## config.mk

```make
export PLATFORM = asap7
export DESIGN_NAME = stream_ap_arbiter
export DESIGN_NICKNAME = d
export VERILOG_FILES = /design/src/rtl/stream_ap_arbiter_pkg.sv /design/src/rtl/stream_ap_arbiter_rr_priority_pick.sv /design/src/rtl/stream_ap_arbiter.sv
export SDC_FILE = /design/constraint.sdc
export NUM_CORES = 1
export LEC_CHECK = 0
export ABC_CLOCK_PERIOD_IN_PS = 260
export BUFFER_PORTS_ARGS = -buffer_cell BUFx2_ASAP7_75t_R
export CAP_MARGIN = 40
export CELL_PAD_IN_SITES_DETAIL_PLACEMENT = 1
export CELL_PAD_IN_SITES_GLOBAL_PLACEMENT = 1
export CORE_MARGIN = 1.5
export CORE_UTILIZATION = 29
export CORNER = TC
export CTS_BUF_LIST = BUFx2_ASAP7_75t_R BUFx4_ASAP7_75t_R BUFx8_ASAP7_75t_R
export DETAILED_ROUTE_END_ITERATION = 7
export GPL_ROUTABILITY_DRIVEN = 0
export PLACE_DENSITY = 0.85
export SYNTH_ARGS = -nofsm -noshare
export SYNTH_HDL_FRONTEND = slang
export SYNTH_SLANG_ARGS = --single-unit
```

## constraint.sdc

```tcl
# times in ps, capacitances in fF
create_clock -name clk -period 260 [get_ports clk]
set_clock_uncertainty 15 [all_clocks]
set_input_delay 26 -clock clk [delete_from_list [all_inputs] [get_ports clk]]
set_output_delay 26 -clock clk [all_outputs]
set_load 2 [all_outputs]
```

## src/rtl/stream_ap_arbiter_pkg.sv

```systemverilog
`default_nettype none
// ============================================================================
//  Module      : stream_ap_arbiter_pkg
//  Description : Shared state encoding and index helper for the stream-apply
//                round-robin arbiter.
//  Revision    : 1.0 - initial release
// ============================================================================
package stream_ap_arbiter_pkg;

    // Arbiter state encoding: no grant, token offered to the ap, result pending
    typedef enum logic [1:0] {
        ST_IDLE  = 2'd0,
        ST_ISSUE = 2'd1,
        ST_WAIT  = 2'd2
    } state_t;

    // Modulo-n add for requester indices; both operands are already < n
    function automatic int wrap_add(input int base, input int off, input int n);
        int s;
        s = base + off;
        return (s >= n) ? (s - n) : s;
    endfunction

endpackage : stream_ap_arbiter_pkg
`default_nettype wire

```

## src/rtl/stream_ap_arbiter_rr_priority_pick.sv

```systemverilog
`default_nettype none
// ============================================================================
//  Module      : rr_priority_pick
//  Description : Combinational round-robin pick. Returns the first asserted
//                request searching ptr, ptr+1, ... modulo N.
//  Revision    : 1.0 - initial release
// ============================================================================
module rr_priority_pick
    import stream_ap_arbiter_pkg::*;
#(
    parameter int N     = 4,
    parameter int IDX_W = $clog2(N)
) (
    input  logic [N-1:0]     req,
    input  logic [IDX_W-1:0] ptr,
    output logic             any,
    output logic [IDX_W-1:0] idx
);

    int               w_pos;
    logic [IDX_W-1:0] w_cand;

    // Walk offsets from farthest to nearest so the nearest asserted request wins
    always_comb begin
        any    = 1'b0;
        idx    = '0;
        w_pos  = 0;
        w_cand = '0;
        for (int off = N - 1; off >= 0; off--) begin
            w_pos  = wrap_add(int'(ptr), off, N);
            w_cand = IDX_W'(w_pos);
            if (req[w_cand]) begin
                any = 1'b1;
                idx = w_cand;
            end
        end
    end

endmodule : rr_priority_pick
`default_nettype wire

```

## src/rtl/stream_ap_arbiter.sv

```systemverilog
`default_nettype none
// ============================================================================
//  Module      : stream_ap_arbiter
//  Description : Round-robin arbiter sharing one stream-apply primitive among
//                N requesters. One transaction in flight; the grant is held
//                from the input handshake through the result handshake so the
//                broadcast result is only ever marked valid to its owner.
//  Revision    : 1.0 - initial release
// ============================================================================
module stream_ap_arbiter
    import stream_ap_arbiter_pkg::*;
#(
    parameter int N      = 4,
    parameter int DATA_W = 8,
    parameter int RES_W  = 8
) (
    input  logic                clk,
    input  logic                nrst,
    input  logic [N-1:0]        req_in_valid,
    output logic [N-1:0]        req_in_ready,
    input  logic [N*DATA_W-1:0] req_in_data,
    output logic [N-1:0]        req_out_valid,
    input  logic [N-1:0]        req_out_ready,
    output logic [RES_W-1:0]    req_out_data,
    output logic                ap_in_valid,
    input  logic                ap_in_ready,
    output logic [DATA_W-1:0]   ap_in_data,
    input  logic                ap_out_valid,
    output logic                ap_out_ready,
    input  logic [RES_W-1:0]    ap_out_data,
    output logic [N-1:0]        grant,
    output logic                busy
);

    localparam int IDX_W = $clog2(N);
    localparam logic [IDX_W-1:0] C_LAST_IDX = IDX_W'(N - 1);

    state_t           r_state;
    state_t           w_state_nxt;
    logic [IDX_W-1:0] r_ptr;
    logic [IDX_W-1:0] w_ptr_nxt;
    logic [IDX_W-1:0] r_idx;
    logic [IDX_W-1:0] w_idx_nxt;
    logic [IDX_W-1:0] w_ptr_inc;
    logic [IDX_W-1:0] w_pick_ptr;
    logic [IDX_W-1:0] w_pick_idx;
    logic             w_pick_any;
    logic             w_out_hs;
    logic [DATA_W-1:0] w_tok [N];

    // Unpack the flat token bus so the granted token is a plain array select
    for (genvar gi = 0; gi < N; gi++) begin : g_tok
        assign w_tok[gi] = req_in_data[gi*DATA_W +: DATA_W];
    end

    // Served requester becomes lowest priority: next search starts just past it
    assign w_ptr_inc = (r_idx == C_LAST_IDX) ? '0 : r_idx + 1'b1;

    // In WAIT the pick must already see the advanced pointer so the next
    // grant can be taken on the same edge as the result handshake
    assign w_pick_ptr = (r_state == ST_WAIT) ? w_ptr_inc : r_ptr;

    assign w_out_hs = ap_out_valid & req_out_ready[r_idx];

    rr_priority_pick #(
        .N     (N),
        .IDX_W (IDX_W)
    ) u_pick (
        .req (req_in_valid),
        .ptr (w_pick_ptr),
        .any (w_pick_any),
        .idx (w_pick_idx)
    );

    // State, round-robin pointer and current owner registers
    always_ff @(posedge clk or negedge nrst) begin
        if (!nrst) begin
            r_state <= ST_IDLE;
            r_ptr   <= '0;
            r_idx   <= '0;
        end else begin
            r_state <= w_state_nxt;
            r_ptr   <= w_ptr_nxt;
            r_idx   <= w_idx_nxt;
        end
    end

    // Next-state: arbitration, issue handshake, slip recovery, completion
    always_comb begin
        w_state_nxt = r_state;
        w_ptr_nxt   = r_ptr;
        w_idx_nxt   = r_idx;
        case (r_state)
            ST_IDLE: begin
                if (w_pick_any) begin
                    w_idx_nxt   = w_pick_idx;
                    w_state_nxt = ST_ISSUE;
                end
            end
            ST_ISSUE: begin
                // Owner withdrew before the ap took the token: release the
                // grant without charging it a turn
                if (!req_in_valid[r_idx]) begin
                    w_state_nxt = ST_IDLE;
                end else if (ap_in_ready) begin
                    w_state_nxt = ST_WAIT;
                end
            end
            ST_WAIT: begin
                if (w_out_hs) begin
                    w_ptr_nxt = w_ptr_inc;
                    if (w_pick_any) begin
                        w_idx_nxt   = w_pick_idx;
                        w_state_nxt = ST_ISSUE;
                    end else begin
                        w_state_nxt = ST_IDLE;
                    end
                end
            end
            default: begin
                w_state_nxt = ST_IDLE;
            end
        endcase
    end

    // Handshake steering: only the owner sees ready/valid, all else held at 0
    always_comb begin
        req_in_ready  = '0;
        req_out_valid = '0;
        req_out_data  = '0;
        ap_in_valid   = 1'b0;
        ap_in_data    = '0;
        ap_out_ready  = 1'b0;
        grant         = '0;
        busy          = 1'b0;
        case (r_state)
            ST_ISSUE: begin
                busy                = 1'b1;
                grant[r_idx]        = 1'b1;
                ap_in_valid         = req_in_valid[r_idx];
                ap_in_data          = w_tok[r_idx];
                req_in_ready[r_idx] = ap_in_ready;
            end
            ST_WAIT: begin
                busy                 = 1'b1;
                grant[r_idx]         = 1'b1;
                req_out_valid[r_idx] = ap_out_valid;
                ap_out_ready         = req_out_ready[r_idx];
                req_out_data         = ap_out_data;
            end
            default: begin
            end
        endcase
    end

endmodule : stream_ap_arbiter
`default_nettype wire

```

Yosys cells after proc, flatten, opt, wreduce, memory -nomap -nowiden:

Cells that the tools add are included.

* input port bits: 52
* output and inout port bits: 31
* word-level logic and storage cells: 87
* register bits: 6

* eq/ne operators: 6
* $lt $le $gt $ge: 11
* reductions and logical operators: 7
* add/sub/neg operators: 8
* bitwise gates (word level): 4
* muxes and demuxes: 48

Operator list (count)
* $mux W2: 16
* $mux W8: 4
* $bmux W8 S2: 1
* $lt A2 B3 Y1 const B: 5
* $mux W1: 15
* $bmux W1 S2: 6
* $ge A3 B3 Y1 const B: 4
* $mux W4: 3
* $and A4 B4 Y4: 2
* $sub A2 B1 Y2 const B: 4
* $add A2 B2 Y3 const B: 2
* $pmux W2 S3: 1
* $eq A2 B2 Y1 const B: 2
* $pmux W2 S2: 1
* $reduce_and A2 Y1: 2
* $add A2 B1 Y3 const B: 1
* $ge A2 B3 Y1 const B: 1
* $ne A3 B3 Y1 const B: 1
* $not A2 Y3: 1
* $reduce_and A3 Y1: 1
* $add A2 B1 Y2 const B: 1
* $demux W1 S2: 1
* $eq A2 B1 Y1 const B: 1
* $ge A2 B1 Y1 const B: 1
* other kinds (7): 7

Logic depth before layout (Yosys ltp):

Gate-level depths: netlist (run 1).

* word-level depth: 15
* mapped depth: 6
* gate-level depth less buffers: 5

Modules after synthesis:

Synthesis (run 1) repeated with hierarchy kept, for this count alone.

* cells, all modules: 151
* area total of the unflattened synthesis: 15.703 um2

By module, submodules not included
* stream_ap_arbiter: area each 14.318 um2, cells an instance 136, seq. area each 2.274 um2, instances 1
* rr_priority_pick: area each 1.385 um2, cells an instance 15, seq. area each 0.000 um2, instances 1

Worst setup path before layout (run 1):

No wires, ideal clock.

* kind: flip-flop to flip-flop
* from: reg r_idx[0]
* to: reg r_idx[0]
* cell stages (with the launch flop): 7
* required time: 216.9 ps
* setup time: 28.1 ps
* setup slack: -17.2 ps
* data arrival time: 234.0 ps
* clock period less this slack: 277.2 ps
* path buffers: 1
* cell sequence: DFFASRHQNx1 BUFx6f XOR2x1 OR3x1 AND5x1 OR4x1 OAI22x1

* cells in the longest elaborated chain, start to end: 15
* elaborated cells between the ends (all ways): 43
* those cells by class: 8 x add/sub; 4 x order compare; 2 x eq/ne; 27 x mux; 1 x bitwise; 1 x reduce/logical

Ends and longest elaborated chain
* from (decl): RTL line stream_ap_arbiter.sv:42 `logic [IDX_W-1:0] r_idx;`
* from (signal assigned): RTL line stream_ap_arbiter.sv:84 `r_idx <= w_idx_nxt;`
* $add A2 B1 Y2 or $eq A2 B2 Y1 (tied branches): RTL line stream_ap_arbiter.sv:57 `assign w_ptr_inc = (r_idx == C_LAST_IDX) ? '0 : r_idx + 1'b1;`
* $mux W2: RTL line stream_ap_arbiter.sv:57
* $mux W2: RTL line stream_ap_arbiter.sv:61 `assign w_pick_ptr = (r_state == ST_WAIT) ? w_ptr_inc : r_ptr;`
* $add A2 B2 Y3: RTL line stream_ap_arbiter_pkg.sv:20 `s = base + off;`
* $ge A3 B3 Y1 or $sub A2 B1 Y2 (tied branches): RTL line stream_ap_arbiter_pkg.sv:21 `return (s >= n) ? (s - n) : s;`
* $mux W2: RTL line stream_ap_arbiter_pkg.sv:21
* $bmux W1 S2: RTL line stream_ap_arbiter_rr_priority_pick.sv:32 `if (req[w_cand]) begin`
* $mux W1 (implied by the code): RTL line stream_ap_arbiter_rr_priority_pick.sv:32
* $mux W2 or $mux W1 (tied branches) (4 in a row): RTL line stream_ap_arbiter_rr_priority_pick.sv:32
* $mux W2: RTL line stream_ap_arbiter.sv:95, stream_ap_arbiter.sv:112
* $mux W2: RTL line stream_ap_arbiter.sv:110 `if (w_out_hs) begin`
* $pmux W2 S2: RTL line stream_ap_arbiter.sv:93 `case (r_state)`

Several ways; a longest one is shown, not always the timed one. The select of a mux whose other input is x is not followed.
A chain may end at the register's enable or synchronous reset.

Worst setup path after layout (run 1):

* from: reg r_idx[1]
* to: out ap_in_valid

* cells in the longest elaborated chain, start to end: 3

Ends and longest elaborated chain
* $bmux W1 S2: RTL line stream_ap_arbiter.sv:140 `ap_in_valid = req_in_valid[r_idx];`
* $mux W1 (implied by the code): RTL line stream_ap_arbiter.sv:140
* $mux W1: RTL line stream_ap_arbiter.sv:136 `case (r_state)`
* to (decl): RTL line stream_ap_arbiter.sv:25 `output logic ap_in_valid,`

Every way passes these cells. The select of a mux whose other input is x is not followed.

==> metrics, run 1 <==
worst-skew pair later-pin latency approximately 36 ps; Fin. Hold Viols 0; CTS buffer count 3; maximum vdd drop roughly 4.2 mV; CTS tree done; Yosys reg bits 6; Setup WS pre-CTS -17.7 ps; combinational power share 88.2%; Yosys top cell area share 13.6%; maximum fanout along the worst path 12; top post-synthesis cells by area DFFASRHQNx1 (14%), AND2x2 (13%), AO21x1 (13%); CP Capture Type primary output; syn avg cell area 0.105 sq um; Critical Path Stages 7; CP Data Required Time 219 ps; post-DR vias/cell between 6 and 7; GRT Util Overall approximately 6.5%; CP peak stage delay 63 ps; number of global-route vias before repair between 1,500 and 2,000; DRT Pass-1 Iters 3; Buf+Inv Stages, Crit Path 3; DP HPWL between 500 and 600 um; Final Net Count approximately 320; CTS Buffer Depth 2; RSZ-0062 raised after global routing true; top sig layer M5; count of antenna-violating nets left after detailed routing 0; max-slew violations 0; CTS H-tree depth 1; Worst Setup Start Kind flop; DIE AREA ~110 sq um; IO Port Bufs 82; routed wire length on M3 302 um; ys async rst share 100%; Max-slew headroom 87.6%; die span in x 10.6 um; WHS Path Cells 2; Critical Path AT around 260 ps; Power Dens Cells 23,800 nW/um^2; CP max stage cell DFFASRHQNx1; final setup violation count 26; I/O Pins 83; Crit Path Category reg -> out; ANT cells 0; final setup margin -42.5 ps; ys flop type DFFASRHQNx1; Final Power 664 uW; Die Span Y about 11 um; clock share of power approximately 3.2%; period utilisation layout 116%; yosys warns 1; Syn Inst Count 159; library cells used by synthesis 26; LEAKAGE 25.9 nW; area grow syn2layout 66.6%; DR WL M4 ~90 um; violated checks setup timing; clock period minus worst slack 303 ps; GR Overflow Total 0; drt wl/cell 1.96 um; max-cap violations 0; DRT iter0 DRCs 38; core area ~55 sq um; WL M2 just under 200 um; Synth Cell Area 16.8 sq um; cell taking the most area after synthesis DFFASRHQNx1; Std-Cell Rows 27; internal power 382 uW; sequential area share after synthesis 13.6%; layout cell share with drive strength beyond 1 65.7%; crit-path leading delay family buffers and inverters; FF-to-FF path depth 8; Initial Utilization 30.4%; Core Util, Final 50.7%; CTS clk-pin slew, worst paths between 10 and 15 ps; Sw Pwr roughly 280 uW; worst path cell trace BUFx6f -> BUFx3 -> NAND2x1 -> OA211x2 -> AOI21x1 -> AND2x2 -> BUFx2; Max Fclk 3.31 GHz; Clock Sinks 6; clock root buffer BUFx2; status finished with violations; Min-Delay Path Class in -> reg; Routed WL roughly 630 um; first-pass GRT wire length approximately 930 um; sw frac 42.4%; DRC errors left 0; largest net degree at the start of global routing 16; sequential power share 8.5%; measured slew at the worst slew-check pin 39.8 ps; vias post-DR 1,977
-- kinds of logic (layout without fill, tap and decap cells) --
logic type	count (synthesis)	in the layout	share of synthesized area (%)
simple gates	72	72	38.3
compound gates	53	53	36.6
buf+inv	25	129	9.30
flops	6	6	13.6
xor+xnor	2	2	2.00
other cells	1	6	0.261
-- cell usage in the layout (no fill, tap or decap), drive strengths merged --
| cell | synthesis | layout |
|---|---|---|
| AND2 | 24 | 24 |
| AND3 | 15 | 15 |
| AND4 | 3 | 3 |
| AND5 | 1 | 1 |
| AO21 | 24 | 24 |
| AO221 | 2 | 2 |
| AO31 | 2 | 2 |
| AO32 | 1 | 1 |
| AOI21 | 2 | 2 |
| AOI221 | 1 | 1 |
| BUF | 11 | 115 |
| DFFASRHQN | 6 | 6 |
| INV | 14 | 14 |
| NAND2 | 6 | 6 |
| NOR2 | 4 | 4 |
| OA21 | 4 | 4 |
| OA211 | 13 | 13 |
| OA31 | 3 | 3 |
| OAI22 | 1 | 1 |
| OR2 | 9 | 9 |
| OR3 | 7 | 7 |
| OR4 | 3 | 3 |
| TIEHI | 1 | 6 |
| XNOR2 | 1 | 1 |
| XOR2 | 1 | 1 |
-- path summary, 6_finish.rpt --
path / start / to / slack, ps
setup / recovery: r_idx[1] / ap_in_valid / -43
max in group asynchronous: nrst / r_ptr[0] / 199
setup reg to reg: r_idx[1] / r_idx[0] / -35
hold reg to reg: r_ptr[0] / r_ptr[0] / 67
min in group asynchronous: nrst / r_ptr[1] / 15
hold / removal: ap_in_ready / r_state[1] / 9
-- per-layer routing --
metal / track usage, % / vias to the layer above
M6: 0 / 0
M3: 13.9 / 133
M2: 10.4 / 1012
M7: 0 / -
M1: - / 779
M4: 5.01 / 53
M5: 2.27 / 0
-- layout make-up --
class	count	area, sq um
clock buffers	3	0.219
fillers	441	27.2
inverters	14	0.685
multi-input cells	127	13.2
flip-flops and latches	6	2.27
well taps	54	1.57
tie cells	6	0.262
repair buffers	112	9.71
-- Yosys cell counts, drive strengths merged (4+ instances only) --
cell type	instances
AND3	15
OR2	9
AND2	24
OA211	13
AO21	24
DFFASRHQN	6
NOR2	4
OR3	7
OA21	4
BUF	11
NAND2	6
INV	14
-- worst reg2reg max path, stage delays in order, from the launching register on --
cell and delay, ps:
DFFASRHQNx1 63, BUFx3 26, BUFx6f 19, NAND2x1 10, OA211x2 40, BUFx3 21
OA31x2 30, OR4x1 38, OAI22x1 15
-- through the flow --
step / setup TNS, ps / std cells / hold slack (ps) / instance area, sq um
final: -627 / 322 / 8.78 / 27.9
after detailed placement: -121 / 304 / 9.04 / 25.3
after global routing: -860 / 322 / 7.40 / 27.9
after floorplan: -58.4 / 164 / -10.2 / 17.0
after CTS: -621 / 316 / 7.71 / 27.1
after global placement: -85.2 / 304 / 8.54 / 25.3
-- sequential cells by signal (all words and copies together), names as in the netlist --
signal / count
r_ptr: 2
r_state: 2
r_idx: 2
-- what timing repair did --
action / CTS / global route
hold endpoints to repair: 6 / 0
resized for setup: 25 / 12
pin swaps: 4 / 4
endpoints found under the setup margin: 25 / 36
setup buffers: 5 / 5
gates cloned: 1 / 2
hold buffers: 3 / 0
-- power by group through the flow --
stage	registers [mW]	clock network, mW	logic (mW)
6_report	0.0567	0.0215	0.586
3_5_place_dp	0.0555	0	0.495
5_1_grt	0.0574	0.0230	0.610
3_3_place_gp	0.0548	0	0.490
2_1_floorplan	0.0629	0	0.357
4_1_cts	0.0568	0.0217	0.556
No activity file was read; power rests on OpenSTA's default activity.
==> inputs of run 2 (changes only) <==
--- a/config.mk
+++ b/config.mk
@@ -5,18 +5,19 @@
 export SDC_FILE = /design/constraint.sdc
 export NUM_CORES = 1
 export LEC_CHECK = 0
-export ABC_CLOCK_PERIOD_IN_PS = 260
+export ABC_AREA = 1
+export ABC_CLOCK_PERIOD_IN_PS = 370
 export BUFFER_PORTS_ARGS = -buffer_cell BUFx2_ASAP7_75t_R
 export CAP_MARGIN = 40
 export CELL_PAD_IN_SITES_DETAIL_PLACEMENT = 1
 export CELL_PAD_IN_SITES_GLOBAL_PLACEMENT = 1
 export CORE_MARGIN = 1.5
-export CORE_UTILIZATION = 29
+export CORE_UTILIZATION = 35
 export CORNER = TC
 export CTS_BUF_LIST = BUFx2_ASAP7_75t_R BUFx4_ASAP7_75t_R BUFx8_ASAP7_75t_R
 export DETAILED_ROUTE_END_ITERATION = 7
 export GPL_ROUTABILITY_DRIVEN = 0
-export PLACE_DENSITY = 0.85
+export PLACE_DENSITY = 0.93
 export SYNTH_ARGS = -nofsm -noshare
 export SYNTH_HDL_FRONTEND = slang
 export SYNTH_SLANG_ARGS = --single-unit
==> constraint.sdc (replaced) <==
# times in ps, capacitances in fF
create_clock -name clk -period 370 [get_ports clk]
set_clock_uncertainty 15 [all_clocks]
set_input_delay 37 -clock clk [delete_from_list [all_inputs] [get_ports clk]]
set_output_delay 37 -clock clk [all_outputs]
set_load 2 [all_outputs]
==> run 2 against run 1 <==
  * The flow now finishes without violations
  * Wire length fell by 7.3%
  * Synthesized area rose by 3.5%
  * Cell area fell by 12%
  * First-iteration DRC count fell by 21%
  * Synthesized cell count fell by 3.8%
  * Global-route usage rose by 0.48 points
  * Via count fell by 9.4%
  * Hold slack improved by 2.7 ps
  * Sequential share of layout area rose by 1.1 points
  * Critical endpoint is now ap_in_data[4]
  * Largest cell class unchanged
  * Largest power group unchanged
  * Highest routed layer unchanged
==> metrics, run 2 <==
status complete, no violations; r2r endpoint r_idx[0]; maximum fanout along the worst path 10; Fin. Hold Viols 0; GRT Util Overall 6.96%; Setup WS pre-CTS around 48 ps; Die Span Y 10.0 um; drt wl/cell a little over 2 um; synth cell count leaders AO22x1 (18), NOR2x1 (18), AND3x1 (14), NAND2x1 (13), OAI21x1 (12); Final Net Count roughly 290; GR Overflow Total 0; final setup margin 17.6 ps; Sw Pwr 251 uW; Max-slew headroom 69.9%; count of antenna-violating nets left after detailed routing 0; Min-Delay Path Class in -> async; FF-to-FF path depth 11; Fin Hold WS 11.4 ps; final setup violation count 0; Finished Cell Area roughly 25 sq um; sw frac 54.6%; max-slew violations 0; clock period minus worst slack 352 ps; DRT Pass-1 Iters 3; ys async rst share 100%; IO Port Bufs 82; CTS tree done; Initial Utilization a little over a third; Yosys reg bits 6; Std-Cell Rows 25; Core Util, Final 52.1%; combinational power share 86.4%; RSZ-0062 raised after global routing false; area grow syn2layout 42.2%; Crit Path Category reg -> out; Synth Cell Area 17.4 sq um; clock root buffer BUFx2; Worst Setup SP r_idx[0]; CTS Buffer Depth 2; DP HPWL 511 um; post-DR vias/cell 6.20; top post-synthesis cells by area AO22x1 (14%), DFFASRHQNx1 (13%), NOR2x1 (9.1%); Routed WL 585 um; yosys warns 1; CTS resizes 0; CTS H-tree depth 1; internal power 209 uW; Syn Inst Count 153; Power Dens Cells 18,600 nW/um^2; Final Power 460 uW; biggest regs r_idx: 2 flops, r_ptr: 2 flops, r_state: 2 flops; measured slew at the worst slew-check pin 96.5 ps; maximum vdd drop around 3.1 mV; core area 47.4 sq um; setup TNS 0 ps; number of global-route vias before repair 1,818; DRT iter0 DRCs 30; most frequent cells in the layout BUFx2 (87), NOR2x1 (18), AO22x1 (18), AND3x1 (14), NAND2x1 (13); ANT cells 0; largest net degree at the start of global routing 15; CP Capture Type primary output; Worst Setup Start Kind flop; first-pass GRT wire length 883 um; Setup Buffers After CTS 0; Critical Path AT 300 ps; layout cell share with drive strength beyond 1 51.0%; syn avg cell area around 0.11 sq um; max-cap violations 0; sequential area share after synthesis 13.1%; Max Fclk between 2 and 3 GHz; LEAKAGE roughly 19 nW; most common cell after layout, fill and taps aside BUFx2; sequential power share 10.4%; library cells used by synthesis 31; DIE AREA 101 sq um; worst reg2reg startpoint r_state[0]; ys flop type DFFASRHQNx1; CTS buffer count 3; CTS clk-pin slew, worst paths ~13 ps; r2r setup slk roughly 49 ps; cell taking the most area after synthesis AO22x1; Yosys top cell area share about 14%; I/O Pins slightly above 80; placed cells 284; CP Data Required Time between 300 and 400 ps; Post-DP Area ~24 sq um; final non-filler cell total just under 300; DRC errors left 0; clock share of power between 3 and 4%; vias post-DR approximately 1,800; worst-skew pair later-pin latency 36 ps; period utilisation layout between 90% and 100%; Clock Sinks 6; die span in x about 10 um
-- run 2: cell families (layout without fill, tap and decap cells) --
group | count (synthesis) | in the layout | synth area share (%)
buf+inv | 23 | 104 | 10.7
xor+xnor | 2 | 2 | 1.85
compound gates | 59 | 59 | 39.8
other cells | 1 | 6 | 0.252
simple gates | 62 | 62 | 34.3
flops | 6 | 6 | 13.1
-- run 2: power by group through the flow --
stage	registers [mW]	clock network [mW]	logic, mW
after floorplan	0.0438	0	0.344
after global placement	0.0477	0	0.395
after detailed placement	0.0480	0	0.400
after CTS	0.0478	0.0151	0.401
after global routing	0.0486	0.0157	0.418
final	0.0477	0.0150	0.397
-- run 2: per-layer routing --
metal | GRT usage [%] | up-vias | routed length (um)
M1 | - | 700 | -
M2 | 13.2 | 906 | 195
M3 | 13.4 | 118 | 255
M4 | 2.47 | 68 | 53
M5 | 5.08 | 0 | 81
M6 | 0 | 0 | 0
M7 | 0 | - | 0
-- run 2: worst max-delay path by stage --
| stage | end | slack [ps] | depth (start not counted) |
|---|---|---|---|
| final | ap_in_data[4] | 18 | 7 |
| after global routing | ap_in_data[4] | 7 | 7 |
| after detailed placement | r_idx[0] | 48 | 11 |
| after floorplan | r_idx[0] | 84 | 11 |
| after global placement | r_idx[0] | 52 | 11 |
| after CTS | ap_in_data[2] | 18 | 7 |
-- run 2: worst max-delay path: stages (launching register included) --
cell and delay [ps]:
DFFASRHQNx1 83, INVx2 31, NAND2x1 27, INVx1 19, BUFx3 28, AO22x1 29
OA21x2 24, BUFx2 22
-- run 2: layout make-up --
cell class / instances / area, sq um
fill: 376 / 22.7
multi-input combinational: 123 / 13.2
timing repair buffer: 89 / 6.56
sequential: 6 / 2.27
tap: 50 / 1.46
inverter: 12 / 0.714
tie: 6 / 0.262
clock buffer: 3 / 0.219
-- run 2: timing repair --
item | in CTS | in global routing
endpoints found under the setup margin | 0 | 0
hold buffers | 2 | 0
endpoints found under the hold margin | 6 | 0
==> inputs of run 3 (changes only) <==
==> constraint.sdc (replaced) <==
# times in ps, capacitances in fF
create_clock -name clk -period 370 [get_ports clk]
set_clock_uncertainty 15 [all_clocks]
set_input_delay 55.5 -clock clk [delete_from_list [all_inputs] [get_ports clk]]
set_output_delay 55.5 -clock clk [all_outputs]
set_load 2 [all_outputs]
==> run 3 against run 2 <==
  * Setup slack lost 6.0 ps
  * Combinational power up 3%
  * Register-to-register slack lost 6 ps
  * Cell area up 0.41%
==> metrics, run 3 (synthesis gave the netlist of run 2 again) <==
worst path cell trace INVx1 -> NAND2x1 -> INVx2 -> AO22x1 -> OA21x2 -> BUFx2; clock root buffer BUFx2; CP Data Required Time around 300 ps; setup TNS 0 ps; Routed WL 608 um; DP HPWL 531 um; measured slew at the worst slew-check pin 64.2 ps; Crit Path Category reg -> out; Initial Utilization a little over a third; combinational power share 87.2%; post-DR vias/cell 6.32; GRT Util Overall 7.39%; sw frac between 50% and 60%; max-cap violations 0; Fin. Hold Viols 0; biggest regs r_idx: 2 flops, r_ptr: 2 flops, r_state: 2 flops; RSZ-0062 raised after global routing false; routed wire length on M3 276 um; CTS buffer count 3; CP Capture Type primary output; status complete, no violations; Final Power ~470 uW; Critical Path AT 288 ps; most frequent cells in the layout BUFx2 (86), AO22x1 (18), NOR2x1 (17), AND3x1 (14), NAND2x1 (13); CTS tree done; final non-filler cell total 289; clock share of power 3.2%; layout cell share with drive strength beyond 1 52.3%; worst reg2reg startpoint r_idx[0]; r2r setup slk 43 ps; die span in x 10.0 um; Reg area 2.27 sq um; Final Net Count 293; placed cells 283; r2r endpoint r_idx[0]; IO Port Bufs ~80; largest net degree at the start of global routing 15; DR WL M4 54 um; Fin Hold WS approximately 14 ps; vias post-DR 1,826; maximum fanout along the worst path 12; Min-Delay Path Class in -> async; clock period minus worst slack 358 ps; final setup violation count 0; DRT Pass-1 Iters 2; Clock Sinks 6; DIE AREA a little over 100 sq um; ANT cells 0; sequential power share 9.6%; crit-path leading delay family buffers and inverters; LEAKAGE 19.4 nW; CTS H-tree depth 1; internal power between 200 and 250 uW; area grow syn2layout 42.8%; CTS clk-pin slew, worst paths 13 ps; Power Dens Cells 18,900 nW/um^2; max-slew violations 0; Sw Pwr between 200 and 300 uW; first-pass GRT wire length 939 um; fill cell count 390; CP peak stage delay 70 ps; footprint of the multi-input gates 13.2 sq um; Die Span Y 10.0 um; WL M2 210 um; Max Fclk 2.79 GHz; Setup WS pre-CTS 29.2 ps; number of global-route vias before repair between 1,500 and 2,000; period utilisation layout 96.9%; Std-Cell Rows 25; CP max stage cell DFFASRHQNx1; core area approximately 47 sq um; most common cell after layout, fill and taps aside BUFx2; Worst Setup Start Kind flop; worst-skew pair later-pin latency 36 ps; count of antenna-violating nets left after detailed routing 0; DRC errors left 0; I/O Pins 83; Max-slew headroom 79.9%; GR Overflow Total 0; maximum vdd drop 3.26 mV; DRT iter0 DRCs 10; Buf+Inv Stages, Crit Path 3; CTS Buffer Depth 2; final setup margin 11.6 ps; FF-to-FF path depth 10; drt wl/cell 2.10 um
## run 3: cell types whose count changed in the layout (fill, tap and decap cells not counted)
cell / previous run / this run
INVx2: 1 / 3
BUFx2: 87 / 86
NOR2x2: 2 / 3
NOR2x1: 18 / 17
BUFx3: 5 / 6
INVx1: 8 / 6
## run 3: final cells by class
cell class,instances,share of cell area (%)
inverters,12,3.00
repair buffers,89,26.5
clock buffers,3,0.883
tie cells,6,1.06
multi-input cells,123,53.4
well taps,50,5.89
flip-flops and latches,6,9.18
## run 3: how the worst max path moves through the flow
| stage | start | endpoint | slack [ps] | cells after the start |
|---|---|---|---|---|
| 6_report | r_idx[1] | ap_in_valid | 12 | 6 |
| 5_1_grt | r_idx[1] | ap_out_ready | 1 | 7 |
| 4_1_cts | r_idx[1] | ap_in_valid | 2 | 6 |
| 3_3_place_gp | r_idx[0] | ap_in_valid | 37 | 6 |
| 3_5_place_dp | r_idx[0] | r_idx[1] | 29 | 9 |
| 2_1_floorplan | r_state[1] | grant[0] | 75 | 7 |
## run 3: routing by layer
layer	vias up	part of all wire, %	global-route usage (%)
M4	67	8.9	1.87
M6	0	0	0
M2	927	35	14.5
M7	-	0	0
M5	0	11	4.11
M1	701	-	-
M3	131	45	15.3
## run 3: worst reg2reg max path: stages, from the launching register on
cell         delay [ps]
DFFASRHQNx1          66
BUFx3                32
BUFx3                22
NAND3x1              31
NAND2x2              23
NAND2x1              29
AOI21x1              25
NOR2x2               16
OAI21x1              15
AND2x2               23
OAI21x1              11
## run 3: power groups by stage
stage,Sequential [mW],Combinational (mW),Clock (mW)
4_1_cts,0.0452,0.408,0.0151
6_report,0.0450,0.408,0.0149
3_5_place_dp,0.0484,0.400,0
2_1_floorplan,0.0438,0.344,0
5_1_grt,0.0461,0.430,0.0160
3_3_place_gp,0.0479,0.393,0
## run 3: through the flow
stage / util, % / instance area, sq um
global placement: 51.1 / 24.2
floorplan: - / 17.6
detailed placement: 51.1 / 24.2
CTS: 52.1 / 24.7
finish: 52.3 / 24.8
global route: 52.3 / 24.8
## run 3: timing repair
item                       in CTS  in global routing
gates resized for setup         0                  3
hold buffers                    1                  0
hold endpoints to repair        6                  0
setup buffers                   2                  0
setup endpoints to repair      10                 10
